===== config.mk =====
export PLATFORM = ihp-sg13g2
export DESIGN_NAME = calc_core
export DESIGN_NICKNAME = d
export VERILOG_FILES = /design/src/rtl/calc_core.sv
export SDC_FILE = /design/constraint.sdc
export NUM_CORES = 1
export LEC_CHECK = 0
export BUFFER_PORTS_ARGS = -buffer_cell sg13g2_buf_2
export CORE_AREA = 25 25 314 231
export CTS_CLUSTER_DIAMETER = 50
export DETAILED_ROUTE_END_ITERATION = 16
export DIE_AREA = 0 0 339 256
export SYNTH_ARGS = -nofsm -noshare
export SYNTH_HDL_FRONTEND = slang
export SYNTH_SLANG_ARGS = --single-unit

===== constraint.sdc =====
create_clock -name Clk -period 7.41 [get_ports Clk]
set_clock_uncertainty 0.05 [all_clocks]
set_input_delay 1.482 -clock Clk [delete_from_list [all_inputs] [get_ports Clk]]
set_output_delay 1.482 -clock Clk [all_outputs]
set_load 0.05 [all_outputs]

===== src/rtl/calc_core.sv =====
// calc_core: keypad calculator core with accumulator, pending operator,
// entry argument, bit-serial restoring divider and sticky error state.
module calc_core #(
    parameter int WIDTH   = 10,
    parameter int ARG_MAX = 999
) (
    input  logic             Clk,
    input  logic             reset,
    input  logic [3:0]       keycode,
    input  logic             key_pressed,
    output logic [WIDTH-1:0] display_value,
    output logic             error,
    output logic             busy,
    output logic [3:0]       state_dbg,
    output logic [7:0]       key_count
);

    typedef enum logic [3:0] {
        S_CLEAR    = 4'd0,
        S_IDLE     = 4'd1,
        S_DIGIT    = 4'd2,
        S_OP       = 4'd3,
        S_CALC     = 4'd4,
        S_DIVIDE   = 4'd5,
        S_SHOW_ARG = 4'd6,
        S_SHOW_RES = 4'd7,
        S_ERROR    = 4'd8
    } state_t;

    typedef enum logic [1:0] {
        OP_PLUS  = 2'd0,
        OP_MINUS = 2'd1,
        OP_MUL   = 2'd2,
        OP_DIV   = 2'd3
    } op_t;

    localparam int                ARG_WIDE  = WIDTH + 4;
    localparam logic [ARG_WIDE-1:0] ARG_MAX_W = ARG_WIDE'(ARG_MAX);
    localparam logic [4:0]        DIV_LAST  = 5'(WIDTH - 1);

    state_t             state_r, state_nxt_s;
    logic [WIDTH-1:0]   acc_r, acc_nxt_s;
    logic [WIDTH-1:0]   arg_r, arg_nxt_s;
    op_t                op_r, op_nxt_s;
    op_t                op_next_r, op_next_nxt_s;
    logic               fresh_r, fresh_nxt_s;
    logic               key_prev_r;
    logic [3:0]         key_r, key_nxt_s;
    logic [WIDTH-1:0]   disp_r, disp_nxt_s;
    logic               error_r, error_nxt_s;
    logic               busy_r, busy_nxt_s;
    logic [7:0]         key_count_r, key_count_nxt_s;
    logic [WIDTH-1:0]   rem_r, rem_nxt_s;
    logic [WIDTH-1:0]   quo_r, quo_nxt_s;
    logic [WIDTH-1:0]   divisor_r, divisor_nxt_s;
    logic [4:0]         div_cnt_r, div_cnt_nxt_s;

    // Datapath helpers shared by the next-state logic.
    logic                  key_edge_s;
    logic [ARG_WIDE-1:0]   arg_wide_s;
    logic [ARG_WIDE-1:0]   arg_x10_s;
    logic [WIDTH:0]        sum_s;
    logic [2*WIDTH-1:0]    prod_s;
    logic [WIDTH:0]        trial_s;
    logic [WIDTH:0]        trial_sub_s;
    logic                  trial_ge_s;
    logic [WIDTH-1:0]      rem_step_s;
    logic [WIDTH-1:0]      quo_step_s;

    assign key_edge_s  = key_pressed & ~key_prev_r;
    assign arg_wide_s  = {4'd0, arg_r};
    assign arg_x10_s   = (arg_wide_s << 3) + (arg_wide_s << 1) + {{WIDTH{1'b0}}, key_r};
    assign sum_s       = {1'b0, acc_r} + {1'b0, arg_r};
    assign prod_s      = {{WIDTH{1'b0}}, acc_r} * {{WIDTH{1'b0}}, arg_r};
    // One restoring-division step: shift in the next dividend bit, subtract if it fits.
    assign trial_s     = {rem_r, quo_r[WIDTH-1]};
    assign trial_ge_s  = (trial_s >= {1'b0, divisor_r});
    assign trial_sub_s = trial_s - {1'b0, divisor_r};
    assign rem_step_s  = trial_ge_s ? trial_sub_s[WIDTH-1:0] : trial_s[WIDTH-1:0];
    assign quo_step_s  = {quo_r[WIDTH-2:0], trial_ge_s};

    // Next-state and next-register logic for the calculator FSM.
    always_comb begin
        state_nxt_s     = state_r;
        acc_nxt_s       = acc_r;
        arg_nxt_s       = arg_r;
        op_nxt_s        = op_r;
        op_next_nxt_s   = op_next_r;
        fresh_nxt_s     = fresh_r;
        key_nxt_s       = key_r;
        disp_nxt_s      = disp_r;
        error_nxt_s     = error_r;
        busy_nxt_s      = busy_r;
        key_count_nxt_s = key_count_r;
        rem_nxt_s       = rem_r;
        quo_nxt_s       = quo_r;
        divisor_nxt_s   = divisor_r;
        div_cnt_nxt_s   = div_cnt_r;

        case (state_r)
            S_CLEAR: begin
                acc_nxt_s     = '0;
                arg_nxt_s     = '0;
                disp_nxt_s    = '0;
                op_nxt_s      = OP_PLUS;
                op_next_nxt_s = OP_PLUS;
                error_nxt_s   = 1'b0;
                fresh_nxt_s   = 1'b0;
                busy_nxt_s    = 1'b0;
                state_nxt_s   = S_IDLE;
            end
            S_IDLE: begin
                if (key_edge_s) begin
                    key_count_nxt_s = key_count_r + 8'd1;
                    key_nxt_s       = keycode;
                    if (keycode <= 4'd9) begin
                        state_nxt_s = S_DIGIT;
                    end else if (keycode == 4'hC) begin
                        state_nxt_s = S_CLEAR;
                    end else begin
                        state_nxt_s = S_OP;
                    end
                end else begin
                    state_nxt_s = S_IDLE;
                end
            end
            S_DIGIT: begin
                if (fresh_r) begin
                    acc_nxt_s   = '0;
                    fresh_nxt_s = 1'b0;
                end else begin
                    fresh_nxt_s = fresh_r;
                end
                // Digits that would push the entry past the limit are dropped.
                if (arg_x10_s <= ARG_MAX_W) begin
                    arg_nxt_s = arg_x10_s[WIDTH-1:0];
                end else begin
                    arg_nxt_s = arg_r;
                end
                state_nxt_s = S_SHOW_ARG;
            end
            S_OP: begin
                case (key_r)
                    4'hB:    op_next_nxt_s = OP_MUL;
                    4'hD:    op_next_nxt_s = OP_DIV;
                    4'hF:    op_next_nxt_s = OP_MINUS;
                    default: op_next_nxt_s = OP_PLUS;
                endcase
                fresh_nxt_s = (key_r == 4'hA);
                state_nxt_s = S_CALC;
            end
            S_CALC: begin
                op_nxt_s  = op_next_r;
                arg_nxt_s = '0;
                case (op_r)
                    OP_PLUS: begin
                        if (sum_s[WIDTH]) begin
                            state_nxt_s = S_ERROR;
                        end else begin
                            acc_nxt_s   = sum_s[WIDTH-1:0];
                            state_nxt_s = S_SHOW_RES;
                        end
                    end
                    OP_MINUS: begin
                        if (arg_r > acc_r) begin
                            state_nxt_s = S_ERROR;
                        end else begin
                            acc_nxt_s   = acc_r - arg_r;
                            state_nxt_s = S_SHOW_RES;
                        end
                    end
                    OP_MUL: begin
                        if (prod_s[2*WIDTH-1:WIDTH] != '0) begin
                            state_nxt_s = S_ERROR;
                        end else begin
                            acc_nxt_s   = prod_s[WIDTH-1:0];
                            state_nxt_s = S_SHOW_RES;
                        end
                    end
                    OP_DIV: begin
                        if (arg_r == '0) begin
                            state_nxt_s = S_ERROR;
                        end else begin
                            divisor_nxt_s = arg_r;
                            quo_nxt_s     = acc_r;
                            rem_nxt_s     = '0;
                            div_cnt_nxt_s = DIV_LAST;
                            busy_nxt_s    = 1'b1;
                            state_nxt_s   = S_DIVIDE;
                        end
                    end
                    default: state_nxt_s = S_ERROR;
                endcase
            end
            S_DIVIDE: begin
                rem_nxt_s = rem_step_s;
                quo_nxt_s = quo_step_s;
                if (div_cnt_r == 5'd0) begin
                    acc_nxt_s   = quo_step_s;
                    busy_nxt_s  = 1'b0;
                    state_nxt_s = S_SHOW_RES;
                end else begin
                    div_cnt_nxt_s = div_cnt_r - 5'd1;
                    busy_nxt_s    = 1'b1;
                end
            end
            S_SHOW_ARG: begin
                disp_nxt_s  = arg_r;
                state_nxt_s = S_IDLE;
            end
            S_SHOW_RES: begin
                disp_nxt_s  = acc_r;
                state_nxt_s = S_IDLE;
            end
            S_ERROR: begin
                error_nxt_s = 1'b1;
                disp_nxt_s  = '0;
                // Only clear leaves the error state; other keys are counted and dropped.
                if (key_edge_s) begin
                    key_count_nxt_s = key_count_r + 8'd1;
                    if (keycode == 4'hC) begin
                        state_nxt_s = S_CLEAR;
                    end else begin
                        state_nxt_s = S_ERROR;
                    end
                end else begin
                    state_nxt_s = S_ERROR;
                end
            end
            default: state_nxt_s = S_CLEAR;
        endcase
    end

    // FSM state register.
    always_ff @(posedge Clk or negedge reset) begin
        if (!reset) begin
            state_r <= S_CLEAR;
        end else begin
            state_r <= state_nxt_s;
        end
    end

    // Datapath and output registers.
    always_ff @(posedge Clk or negedge reset) begin
        if (!reset) begin
            acc_r       <= '0;
            arg_r       <= '0;
            op_r        <= OP_PLUS;
            op_next_r   <= OP_PLUS;
            fresh_r     <= 1'b0;
            key_prev_r  <= 1'b0;
            key_r       <= 4'd0;
            disp_r      <= '0;
            error_r     <= 1'b0;
            busy_r      <= 1'b0;
            key_count_r <= 8'd0;
            rem_r       <= '0;
            quo_r       <= '0;
            divisor_r   <= '0;
            div_cnt_r   <= 5'd0;
        end else begin
            acc_r       <= acc_nxt_s;
            arg_r       <= arg_nxt_s;
            op_r        <= op_nxt_s;
            op_next_r   <= op_next_nxt_s;
            fresh_r     <= fresh_nxt_s;
            key_prev_r  <= key_pressed;
            key_r       <= key_nxt_s;
            disp_r      <= disp_nxt_s;
            error_r     <= error_nxt_s;
            busy_r      <= busy_nxt_s;
            key_count_r <= key_count_nxt_s;
            rem_r       <= rem_nxt_s;
            quo_r       <= quo_nxt_s;
            divisor_r   <= divisor_nxt_s;
            div_cnt_r   <= div_cnt_nxt_s;
        end
    end

    assign display_value = disp_r;
    assign error         = error_r;
    assign busy          = busy_r;
    assign state_dbg     = state_r;
    assign key_count     = key_count_r;

endmodule


======== Yosys cells after proc, flatten, opt, wreduce, memory -nomap -nowiden ========
Cells that the tools add are included.
word-level totals
  flip-flop bits (word level) ............. 89
  bits in latches ......................... 0
  RAM bits ................................ 0
  ROM bits ................................ 0
  input bits .............................. 7
  output and inout bits ................... 24
  word-level logic and storage cells ...... 126
  memories ................................ 0
operators by class
  add/subtract/negate cells ............... 7
  multiply operators ...................... 1
  divide/modulo/power cells ............... 0
  $lt $le $gt $ge ......................... 4
  equality and inequality tests ........... 26
  shift-type cells ........................ 0
  multiplexer cells ....................... 42
  bitwise operators ....................... 3
  reduce and logical (&&, ||, !) cells .... 27
operator list
  operator              number
  $mux 10               11
  $pmux 10 s2           3
  $pmux 10 s3           2
  $pmux 10 s4           1
  $mux 4                8
  $pmux 4 s7            1
  $eq 4x4->1 const B    6
  $mul 10x10->20        1
  $sub 10x10->10        2
  $eq 4x3->1 const B    4
  $pmux 4 s4            1
  $mux 5                3
  $add 13x11->14        1
  $add 14x4->14         1
  $le 14x10->1 const B  1
  $ne 2x2->1 const B    6
  $reduce_bool 2->1     6
  $add 10x10->11        1
  $ge 11x10->1          1
  $gt 10x10->1          1
  $logic_not 10->1      1
  $pmux 5 s2            1
  $reduce_bool 10->1    1
  $ne 3x3->1 const B    3
  other kinds (27)      43

======== Longest topological paths before layout ========
Gate-level depths: netlist of the first run.
  word-level depth ........................ 5
  depth in mapped cells ................... 30

======== Least setup slack after synthesis of the first run ========
Ideal clock, no wire load.
  path kind ............................... register to register
  start point ............................. register arg_r[3]
  end point ............................... register acc_r[8]
  library setup time ...................... 0.122 ns
  data arrival time ....................... 3.264 ns
  data required time ...................... 7.238 ns
  path slack .............................. 3.974 ns
  stages on the path, launching flop included .. 28
  path buffers ............................ 9
  clock period less this slack ............ 3.436 ns
  cell sequence ........................... dfrbpq_1 > buf_8 > buf_8 > buf_2 > nand4_1 > o21ai_1 > buf_1 > xnor2_1 > xnor2_1 > xor2_1 > mux2_1 > a221oi_1 > buf_1 > nor3_1 > a221oi_1 > o21ai_1 > buf_2 > a21o_2 > buf_8 > and2_1 > buf_4 > and2_1 > or3_1 > a221oi_1 > a21oi_2 > a21oi_2 > buf_8 > mux2_1
on the way
  word-level cells in the longest chain between the ends .. 4
ends and longest elaborated chain
  what                                                       line  RTL
  start, declared                                            43    logic [WIDTH-1:0] arg_r, arg_nxt_s;
  start signal, assigned                                     263   arg_r <= arg_nxt_s;
  $mul 10x10->20, or another cell as far along               74    assign prod_s = {{WIDTH{1'b0}}, acc_r} * {{WIDTH{1'b0}}, arg_r};
  $reduce_bool 10->1, or another cell as far along           173   if (prod_s[2*WIDTH-1:WIDTH] != '0) begin
  $ne 3x3->1 (no line) or $pmux 10 s3 (tied branches)        n/a
  $reduce_and 7->1 (no line) or $pmux 10 s4 (tied branches)  n/a
  end signal, assigned                                       262   acc_r <= acc_nxt_s;
  end, declared                                              42    logic [WIDTH-1:0] acc_r, acc_nxt_s;
Several ways; a longest one is shown, not always the timed one. The select of a mux whose other input is x is not followed.
A chain may end at the register's enable or synchronous reset.

======== Worst setup path after layout of the first run ========
  start point ............................. register acc_r[2]
  end point ............................... register acc_r[1]
on the way
  word-level cells in the longest chain between the ends .. 4
ends and longest elaborated chain
  what                            line
  $mul 10x10->20                  74
  $reduce_bool 10->1              173
  $ne 3x3->1 (no line)            n/a
  $reduce_and 7->1 (no line) (*)  n/a
Every way passes the cells marked *; elsewhere a longest branch is shown, timed or not.

==> qor.csv, run 1 <==
stage,metric,value,unit
run_status,outcome,"complete, but fails checks",
run_status,violations,fanout limit,
synth,synth_area_leaders,"dfrbpq_1 (21%), xnor2_1 (11%), nand2_1 (8.0%), o21ai_1 (6.6%), xor2_1 (4.9%)",
clock_network,clk_path_buf_depth,2,
synth,seq_area_frac_synth,0.215,
clock_network,cts_resized,0,
synth,synth_area,20300,sq um
finish,nNetsFinal,1645,
finish,nFillCells,3927,
clock_network,clock_latency,0.22,ns
pwr,clockPowerShare,0.222,
route,drc,0,
die,core_area,58900,sq um
route,vias,10900,
die,dieArea,86800,sq um
finish,multiInputGateArea,13500,sq um
critical_path,ff2ff_path_depth,20,
clock_network,path_clk_slew,0.02,ns
synth,synth_warnings,1,
pwr,p_seq_frac,0.414,
timing,relSlewSlack,0.814,
critical_path,r2r-start,acc_r[2]$_DFFE_PN0P_,
global_route,grt_pass1_vias,10808,
min_path,holdPathEnd,key_count[7]$_DFFE_PN0P_,
finish,instances_no_fill,1643,
critical_path,cp_max_fo,8,
timing,hold_viol_final,0,
clock_network,h-tree-depth,4,
die,ioPinCount,31,
pwr,peakVddDrop,0.00362,V
pwr,p_sw,787,uW
pwr,powerDensity,110,nW/um^2
route,ant_nets,0,
route,routed_wl,42500,microns
clock_network,cts_setup_buffers,0,
pwr,power,2220,uW
timing,period_minus_slack,4.54,ns
critical_path,critPathLaunchType,register,
global_route,antenna_found_initial,0,
critical_path,rrSetupSlack,2.87,ns
placed_design,placedCellCount,1619,
clock_network,cts_tree,done,
global_route,grt_pass1_wl,68000,microns
global_route,grt_max_degree,17,
placed_design,pre_cts_ws,2.90,ns
route,via_per_inst,6.63,
route,drt_pass1_iterations,6,
global_route,grt_usage,0.0630,
route,routedWlPerCell,25.9,microns
timing,rsz0062_at_grt,no,
timing,fmax,0.220,GHz
synth,syn_area_per_cell,12.3,sq um
critical_path,crit_path_end_kind,register,
finish,syn2layout_area_growth,-0.331,%
timing,final.setup.worst_slack,2.87,ns
flow_run,drv_cap,0,
critical_path,r2r-end,acc_r[1]$_DFFE_PN0P_,
placed_design,portBuffers,30,
die,taps,0,
min_path,min_from,key_count[7]$_DFFE_PN0P_,
synth,synth_seq_cells,89,
finish,drive_gt1_frac,0.0359,
die,fp.dieH,256,microns
min_path,hold_path_depth,1,
finish,diodes,0,
synth,ys_types,34,
pwr,p_int,1430,uW
clock_network,ctsHoldBuffers,0,
placed_design,dpl.hpwl,34800,microns
synth,yosysTopAreaCellShare,0.215,
pwr,swShare,0.354,
pwr,power.leakage,2.49,uW
die,die_w,339,microns
finish,final-seq-area,4360,sq um
pwr,p_comb_frac,0.364,
clock_network,cts_root_buffer,buf_16,
timing,setup_viol,0,
synth,synth_fp_nets,1655,
timing,fin_setup_tns,0,ns
timing,tightestPinTransition,0.467,ns
clock_network,cts.sinks,89,
timing,fin_crit_sh,0.613,
timing,drv_fanout,1,
min_path,hold_path_class,reg -> reg,
clock_network,cts_buffers,17,
placed_design,gp_congestion,0.478,
die,start_util,0.344,
finish,final_core_util,0.343,
critical_path,arrival,4.59,ns
critical_path,required,7.45,ns
synth,synth_cells,1648,
synth,synth_top_area_cell,dfrbpq_1,
route,drtIter0Drc,600,
timing,slew_viol_final,0,
die,rows,54,
critical_path,path_class,reg -> reg,
global_route,grt_overflow_total,0,
==> worst max-delay path, stage by stage (launching register included) <==
cell,delay (ns)
dfrbpq_1,0.22
buf_1,0.18
buf_1,0.23
xnor2_1,0.19
a221oi_1,0.39
xnor2_1,0.36
xnor2_1,0.29
or3_1,0.15
nand4_1,0.16
a21oi_1,0.15
xnor2_1,0.27
or2_1,0.13
o21ai_1,0.15
a21o_2,0.20
and2_1,0.11
and2_1,0.09
or3_1,0.14
a221oi_1,0.30
a21oi_2,0.20
a21oi_2,0.24
mux2_1,0.21
==> cells in the mapped netlist (all sizes together) <==
cell	number
nor2b	24
nand3	42
or2	27
nor2	132
or4	2
and4	2
a22oi	74
a21oi	108
inv	75
and2	38
and3	14
dfrbpq	89
nor3	39
nand2	226
mux2	36
nand2b	28
buf	177
xor2	69
nor4	19
o21ai	147
a21o	38
nand4	37
xnor2	153
nand3b	11
a221oi	27
or3	14
==> flip-flops by register name (all words and copies together) (netlist names), 5 cells and up <==
name	flops
key_count	8
arg_r	10
rem_r	10
divisor_r	10
display_value	10
div_cnt_r	5
acc_r	10
quo_r	10
==> final cells by class <==
type / instances / area share
Clock inverter: 7 / 0.00188
Clock buffer: 17 / 0.0381
Sequential cell: 89 / 0.216
Inverter: 75 / 0.0202
Timing Repair Buffer: 148 / 0.0558
Multi-Input combinational cell: 1307 / 0.668
==> power groups by stage <==
stage | combinational, uW | sequential (uW) | clock, uW
6_report | 811 | 920 | 494
3_5_place_dp | 791 | 925 | 0
3_3_place_gp | 785 | 922 | 0
4_1_cts | 796 | 919 | 494
5_1_grt | 887 | 934 | 514
2_1_floorplan | 657 | 922 | 0
==> routing by layer <==
metal	GRT usage	vias to the layer above	wire [microns]
Metal4	0.000589	11	1330
Metal5	0	-	70
Metal2	0.137	4993	19700
Metal1	-	5598	-
Metal3	0.116	298	21300
==> cells by family (layout without fill, tap and decap cells) <==
group / Yosys count / after routing / synth area share
xor+xnor: 222 / 222 / 0.159
simple gates: 655 / 655 / 0.277
compound gates: 394 / 394 / 0.198
flops: 89 / 89 / 0.215
buf+inv: 252 / 247 / 0.119
mux: 36 / 36 / 0.0322
==> layout by cell type, fill, tap and decap left out <==
cell type	count
nand2_1	224
and3_1	14
inv_1	82
nor4_1	14
a221oi_1	27
buf_16	17
nand4_1	37
nor3_1	39
nor2_1	132
buf_2	30
a21oi_2	4
or3_1	14
a21o_2	1
a22oi_1	74
nand2_2	2
dfrbpq_1	89
nor2b_1	24
and4_1	2
xor2_1	69
o21ai_1	147
or4_1	2
nand3b_1	11
a21oi_1	104
or2_1	27
nand2b_1	28
nand3_1	42
xnor2_1	153
buf_1	118
mux2_1	36
and2_1	38
a21o_1	37
nor4_2	5
==> metrics by stage <==
| step | instance area [sq um] | hold WS (ns) |
|---|---|---|
| final | 20200 | 0.226 |
| after global routing | 20200 | 0.242 |
| after CTS | 20200 | 0.229 |
| after detailed placement | 19400 | 0.221 |
| after global placement | 19400 | 0.216 |
| after floorplan | 20300 | 0.207 |
==> worst max-delay path by stage <==
stage	endpoint	start	slack (ns)
detailed placement	acc_r[1]$_DFFE_PN0P_	acc_r[2]$_DFFE_PN0P_	2.90
CTS	acc_r[8]$_DFFE_PN0P_	acc_r[2]$_DFFE_PN0P_	2.88
floorplan	acc_r[8]$_DFFE_PN0P_	arg_r[3]$_DFFE_PN0P_	3.97
global placement	acc_r[2]$_DFFE_PN0P_	acc_r[2]$_DFFE_PN0P_	3.01
global route	acc_r[9]$_DFFE_PN0P_	acc_r[2]$_DFFE_PN0P_	2.48
finish	acc_r[1]$_DFFE_PN0P_	acc_r[2]$_DFFE_PN0P_	2.87
No activity file was read; power rests on OpenSTA's default activity.
==> run 2: changes to the inputs <==
==> constraint.sdc (replaced) <==
create_clock -name Clk -period 3.8 [get_ports Clk]
set_clock_uncertainty 0.05 [all_clocks]
set_input_delay 0.76 -clock Clk [delete_from_list [all_inputs] [get_ports Clk]]
set_output_delay 0.76 -clock Clk [all_outputs]
set_load 0.05 [all_outputs]
==> run 2 against run 1 <==
The flow still finishes with violations (fanout limit). Sequential share of layout area decreased by 1.8 points. Die area unchanged. Critical path depth increased by 9. Cell count increased by 12%. Largest cell class unchanged.
==> qor.csv, run 2 (same netlist as run 1, synthesis figures left out) <==
stage,metric,value,unit
run_status,outcome,"complete, but fails checks",
run_status,violations,fanout limit,
critical_path,path_class,reg -> reg,
route,ant_nets,0,
clock_network,clk_path_buf_depth,2,
clock_network,cts_tree,done,
min_path,hold_path_class,reg -> reg,
timing,rsz0062_at_grt,yes,
finish,layout_commonest_cell,buf_1,
global_route,antenna_found_initial,0,
clock_network,clock_latency,0.23,ns
finish,nFillCells,3908,
critical_path,cp_slowest_stage_delay,0.22,ns
route,via_per_inst,6.32,
critical_path,crit_path_frequent_cell,buf_1,
timing,period_minus_slack,3.65,ns
clock_network,cts_root_buffer,buf_16,
route,drc,0,
pwr,peakVddDrop,0.0101,V
route,routedWlPerCell,24.4,microns
flow_run,drv_cap,0,
timing,slew_viol_final,0,
clock_network,cts_buffers,17,
global_route,grt_max_degree,17,
clock_network,h-tree-depth,4,
placed_design,place_area,20700,sq um
global_route,grt_pass1_wl,70000,microns
die,fp.dieH,256,microns
placed_design,portBuffers,30,
critical_path,cp_slowest_cell,dfrbpq_2,
pwr,powerDensity,203,nW/um^2
finish,nNetsFinal,1844,
critical_path,cp_max_fo,7,
clock_network,path_clk_slew,0.02,ns
timing,fmax,0.274,GHz
die,die_w,339,microns
pwr,power.leakage,2.38,uW
critical_path,critical_path_buf_inv_count,10,
finish,finalInstanceArea,22100,sq um
timing,fin_setup_tns,0,ns
clock_network,ctsHoldBuffers,0,
route,drtIter0Drc,578,
timing,relSlewSlack,0.795,
die,taps,0,
timing,final.setup.worst_slack,0.153,ns
placed_design,dpl.hpwl,36000,microns
global_route,grt_pass1_vias,11332,
placed_design,gp_congestion,0.500,
timing,setup_viol,0,
timing,hold_viol_final,0,
timing,drv_fanout,1,
critical_path,critPathLaunchType,register,
timing,tightestPinTransition,0.515,ns
finish,syn2layout_area_growth,9.12,%
die,core_area,58900,sq um
critical_path,arrival,3.70,ns
die,ioPinCount,31,
die,start_util,0.344,
route,drt_pass1_iterations,5,
timing,fin_crit_sh,0.960,
finish,diodes,0,
pwr,power,4500,uW
clock_network,cts.sinks,89,
global_route,grt_overflow_total,0,
die,rows,54,
finish,final_cell_mix,"buf_1 (261), nand2_1 (219), xnor2_1 (153)",
global_route,grt_usage,0.0651,
route,routed_wl,45000,microns
placed_design,pre_cts_ws,-0.134,ns
critical_path,crit_path_end_kind,register,
critical_path,required,3.85,ns
die,dieArea,86800,sq um
route,vias,11646,
critical_path,crit_family,compound AO/OA/AOI/OAI gates,
finish,drive_gt1_frac,0.0787,
==> run 2: cell types whose count changed in the layout (fill, tap and decap cells not counted), sizes merged <==
cell	change
buf	+199
==> run 2: metal layers <==
| layer | wire length (microns) | GRT usage |
|---|---|---|
| Metal3 | 22200 | 0.120 |
| Metal4 | 1280 | 0 |
| Metal2 | 21400 | 0.142 |
| Metal5 | 101 | 0 |
==> run 2: cell type report <==
type                            instances  area (sq um)  area share
Clock buffer                           17           771      0.0348
Clock inverter                          7          38.1     0.00172
Timing Repair Buffer                  347          2920       0.132
Sequential cell                        89          4380       0.198
Inverter                               75           408      0.0184
Multi-Input combinational cell       1307         13600       0.615
==> run 2: power breakdown <==
part / internal [uW] / switching [uW]
Clock: 650 / 308
Combinational: 655 / 1080
Sequential: 1620 / 181
Total: 2930 / 1570
==> run 2: worst paths after layout <==
path                            slack [ns]                       end                     start  cells after the start
max in group asynchronous             2.04      acc_r[8]$_DFFE_PN0P_                     reset                      5
worst min register to register        0.22  div_cnt_r[4]$_DFFE_PN0P_  div_cnt_r[4]$_DFFE_PN0P_                      1
worst min-delay path                  0.22  div_cnt_r[4]$_DFFE_PN0P_  div_cnt_r[4]$_DFFE_PN0P_                      1
worst max-delay path                  0.15      acc_r[9]$_DFFE_PN0P_      arg_r[4]$_DFFE_PN0P_                     29
min in group asynchronous             0.71      key_prev_r$_DFF_PN0_                     reset                      1
worst max register to register        0.15      acc_r[9]$_DFFE_PN0P_      arg_r[4]$_DFFE_PN0P_                     29
==> run 2: repair_timing <==
action	4_1_cts	5_1_grt
gates resized for setup	2	49
pin swaps	4	58
setup buffers	5	54
setup endpoints to repair	14	14
gates cloned	0	0
==> run 2: worst reg2reg max path, delay by kind of cell, from the launching register on <==
family	cells	stage delay [ns]
AO/OA/AOI/OAI	11	1.19
XOR/XNOR	2	0.28
buffers and inverters	10	1.00
flip-flops	1	0.22
multiplexers	1	0.16
AND/OR/NAND/NOR	5	0.66
==> run 2: through the flow <==
step           hold slack [ns]   util  cells
2_1_floorplan            0.207      -   1648
3_3_place_gp             0.218  0.351   1759
3_5_place_dp             0.221  0.351   1759
4_1_cts                  0.227  0.365   1788
5_1_grt                  0.237  0.376   1842
6_report                 0.222  0.376   1842
==> run 3: changes to the inputs <==
--- a/config.mk
+++ b/config.mk
@@ -6,10 +6,12 @@
 export NUM_CORES = 1
 export LEC_CHECK = 0
 export BUFFER_PORTS_ARGS = -buffer_cell sg13g2_buf_2
-export CORE_AREA = 25 25 314 231
+export CORE_AREA = 18 18 307 224
 export CTS_CLUSTER_DIAMETER = 50
 export DETAILED_ROUTE_END_ITERATION = 16
-export DIE_AREA = 0 0 339 256
+export DIE_AREA = 0 0 325 242
+export PLACE_DENSITY_LB_ADDON = 0.05
+export SETUP_SLACK_MARGIN = 0.15
 export SYNTH_ARGS = -nofsm -noshare
 export SYNTH_HDL_FRONTEND = slang
 export SYNTH_SLANG_ARGS = --single-unit
==> run 3 against run 2 <==
The flow still finishes with violations (fanout limit). Cell count rose by 0.81%. Setup slack improved by 0.096 ns. Global-route usage increased by 1.7 points. Via count decreased by 3.1%.
==> qor.csv, run 3 (same netlist as run 1, synthesis figures left out) <==
stage,metric,value,unit
timing,setup_viol,0,
clock_network,path_clk_slew,0.03,ns
clock_network,h-tree-depth,4,
critical_path,r2r-start,arg_r[3]$_DFFE_PN0P_,
die,core_area,58900,sq um
route,vias,11285,
flow_run,drv_cap,0,
min_path,min_from,div_cnt_r[4]$_DFFE_PN0P_,
critical_path,path_class,reg -> reg,
placed_design,gp_congestion,0.483,
route,routed_wl,50100,microns
global_route,antenna_found_initial,0,
clock_network,cts_tree,done,
finish,diodes,0,
clock_network,clk_path_buf_depth,2,
critical_path,cp_max_fo,8,
finish,drive_gt1_frac,0.110,
die,ioPinCount,31,
finish,layout_commonest_cell,buf_1,
die,rows,54,
timing,relSlewSlack,0.805,
placed_design,dpl.hpwl,40400,microns
min_path,hold_path_class,reg -> reg,
route,ant_nets,0,
route,via_per_inst,6.08,
timing,fin_crit_sh,0.935,
route,dr_wl_metal4,357,microns
global_route,grt_pass1_vias,11755,
global_route,grt_max_degree,17,
placed_design,placedCellCount,1695,
critical_path,critPathLaunchType,register,
clock_network,cts.sinks,89,
pwr,powerDensity,204,nW/um^2
die,die_w,325,microns
timing,rsz0062_at_grt,yes,
die,dieArea,78700,sq um
clock_network,clock_latency,0.22,ns
finish,instances_no_fill,1857,
die,taps,0,
critical_path,required,3.85,ns
timing,fin_setup_tns,0,ns
route,metal3_length,27900,microns
finish,syn2layout_area_growth,10.9,%
critical_path,crit_path_end_kind,register,
global_route,grt_pass1_wl,76000,microns
global_route,grt_overflow_total,0,
critical_path,r2r-end,acc_r[9]$_DFFE_PN0P_,
critical_path,rrSetupSlack,0.25,ns
pwr,peakVddDrop,0.00652,V
run_status,outcome,"complete, but fails checks",
route,drt_pass1_iterations,4,
die,start_util,0.344,
route,routedWlPerCell,27.0,microns
critical_path,crit_path_frequent_cell,xnor2_1,
route,wl_metal2,21800,microns
finish,final_cell_mix,"buf_1 (242), nand2_1 (212), xnor2_1 (153)",
route,drtIter0Drc,456,
clock_network,ctsHoldBuffers,0,
timing,hold_viol_final,0,
critical_path,crit_chain,"buf_8, nand2_2, xor2_1, xor2_1, xnor2_1, xnor2_1, xnor2_1, xnor2_1, a21oi_2, or3_1, a221oi_1, buf_2, o21ai_1, a21o_2, and2_2, and2_1, or3_1, a221oi_1, buf_2, a21oi_2, a21oi_2, buf_8, mux2_1",
pwr,power.leakage,2.35,uW
clock_network,cts_root_buffer,buf_16,
placed_design,portBuffers,30,
min_path,holdPathEnd,div_cnt_r[4]$_DFFE_PN0P_,
die,fp.dieH,242,microns
critical_path,ff2ff_path_depth,23,
critical_path,cp_slowest_cell,dfrbpq_2,
timing,drv_fanout,1,
timing,slew_viol_final,0,
global_route,grt_usage,0.0824,
timing,tightestPinTransition,0.490,ns
min_path,hold_path_depth,1,
critical_path,cp_slowest_stage_delay,0.26,ns
run_status,violations,fanout limit,
route,drc,0,
finish,nNetsFinal,1859,
timing,period_minus_slack,3.55,ns
clock_network,cts_buffers,17,
pwr,power,4590,uW
timing,fmax,0.282,GHz
critical_path,arrival,3.60,ns
finish,final_core_util,0.382,
==> run 3: cell types whose count changed in the layout (fill, tap and decap cells not counted), moves of 2 or more <==
| cell | delta |
|---|---|
| a21oi_1 | -8 |
| a21oi_2 | +8 |
| and2_1 | -2 |
| and2_2 | +2 |
| and3_1 | -2 |
| and3_2 | +2 |
| buf_1 | -19 |
| buf_2 | +26 |
| buf_4 | +2 |
| buf_8 | +6 |
| dfrbpq_1 | -4 |
| dfrbpq_2 | +4 |
| nand2_1 | -7 |
| nand2_2 | +7 |
==> run 3: final cells by class <==
type / instances / area, sq um
sequential: 89 / 4390
inverter: 75 / 408
timing repair buffer: 362 / 3190
fill: 3955 / 36400
clock buffer: 17 / 771
multi-input combinational: 1307 / 13700
clock inverter: 7 / 38.1
==> run 3: layer usage <==
metal / GRT usage / vias up / part of all wire
Metal1: - / 6028 / -
Metal2: 0.157 / 5172 / 0.43
Metal3: 0.170 / 83 / 0.56
Metal4: 0 / 2 / 0.0071
Metal5: 0 / - / 0.00088
==> run 3: how the worst max path moves through the flow <==
stage                           endpoint                  from  cells past startpoint  slack, ns
floorplan           acc_r[8]$_DFFE_PN0P_  arg_r[3]$_DFFE_PN0P_                     27       0.36
global placement    acc_r[5]$_DFFE_PN0P_  acc_r[2]$_DFFE_PN0P_                     22      -0.25
detailed placement  acc_r[7]$_DFFE_PN0P_  acc_r[2]$_DFFE_PN0P_                     22      -0.26
CTS                 acc_r[7]$_DFFE_PN0P_  acc_r[1]$_DFFE_PN0P_                     26       0.17
global route        acc_r[8]$_DFFE_PN0P_  arg_r[3]$_DFFE_PN0P_                     23      -0.03
finish              acc_r[9]$_DFFE_PN0P_  arg_r[3]$_DFFE_PN0P_                     23       0.25
==> run 3: worst max-delay path: cells and delay by family, from the launching register on <==
family	cells	cell delay, ns
AND/OR/NAND/NOR	5	0.60
flip-flops	1	0.26
AO/OA/AOI/OAI	7	0.86
multiplexers	1	0.15
XOR/XNOR	6	1.02
buffers and inverters	4	0.48
==> run 3: metrics by stage <==
stage / instance area [sq um] / setup slack [ns] / hold slack, ns
floorplan: 20300 / 0.364 / 0.207
global placement: 20100 / -0.252 / 0.216
detailed placement: 20100 / -0.257 / 0.222
CTS: 21600 / 0.170 / 0.229
global route: 22500 / -0.0274 / 0.240
finish: 22500 / 0.249 / 0.228
==> run 3: repair_timing <==
item | CTS | global route
setup buffers | 69 | 69
pin swaps | 54 | 100
endpoints found under the setup margin | 14 | 14
cloned | 0 | 0
gates resized for setup | 35 | 80
==> run 3: where the power goes <==
part | total (uW) | switching, uW | internal [uW]
Combinational | 1800 | 1120 | 681
Sequential | 1810 | 188 | 1620
Clock | 980 | 327 | 651
Total | 4590 | 1630 | 2960
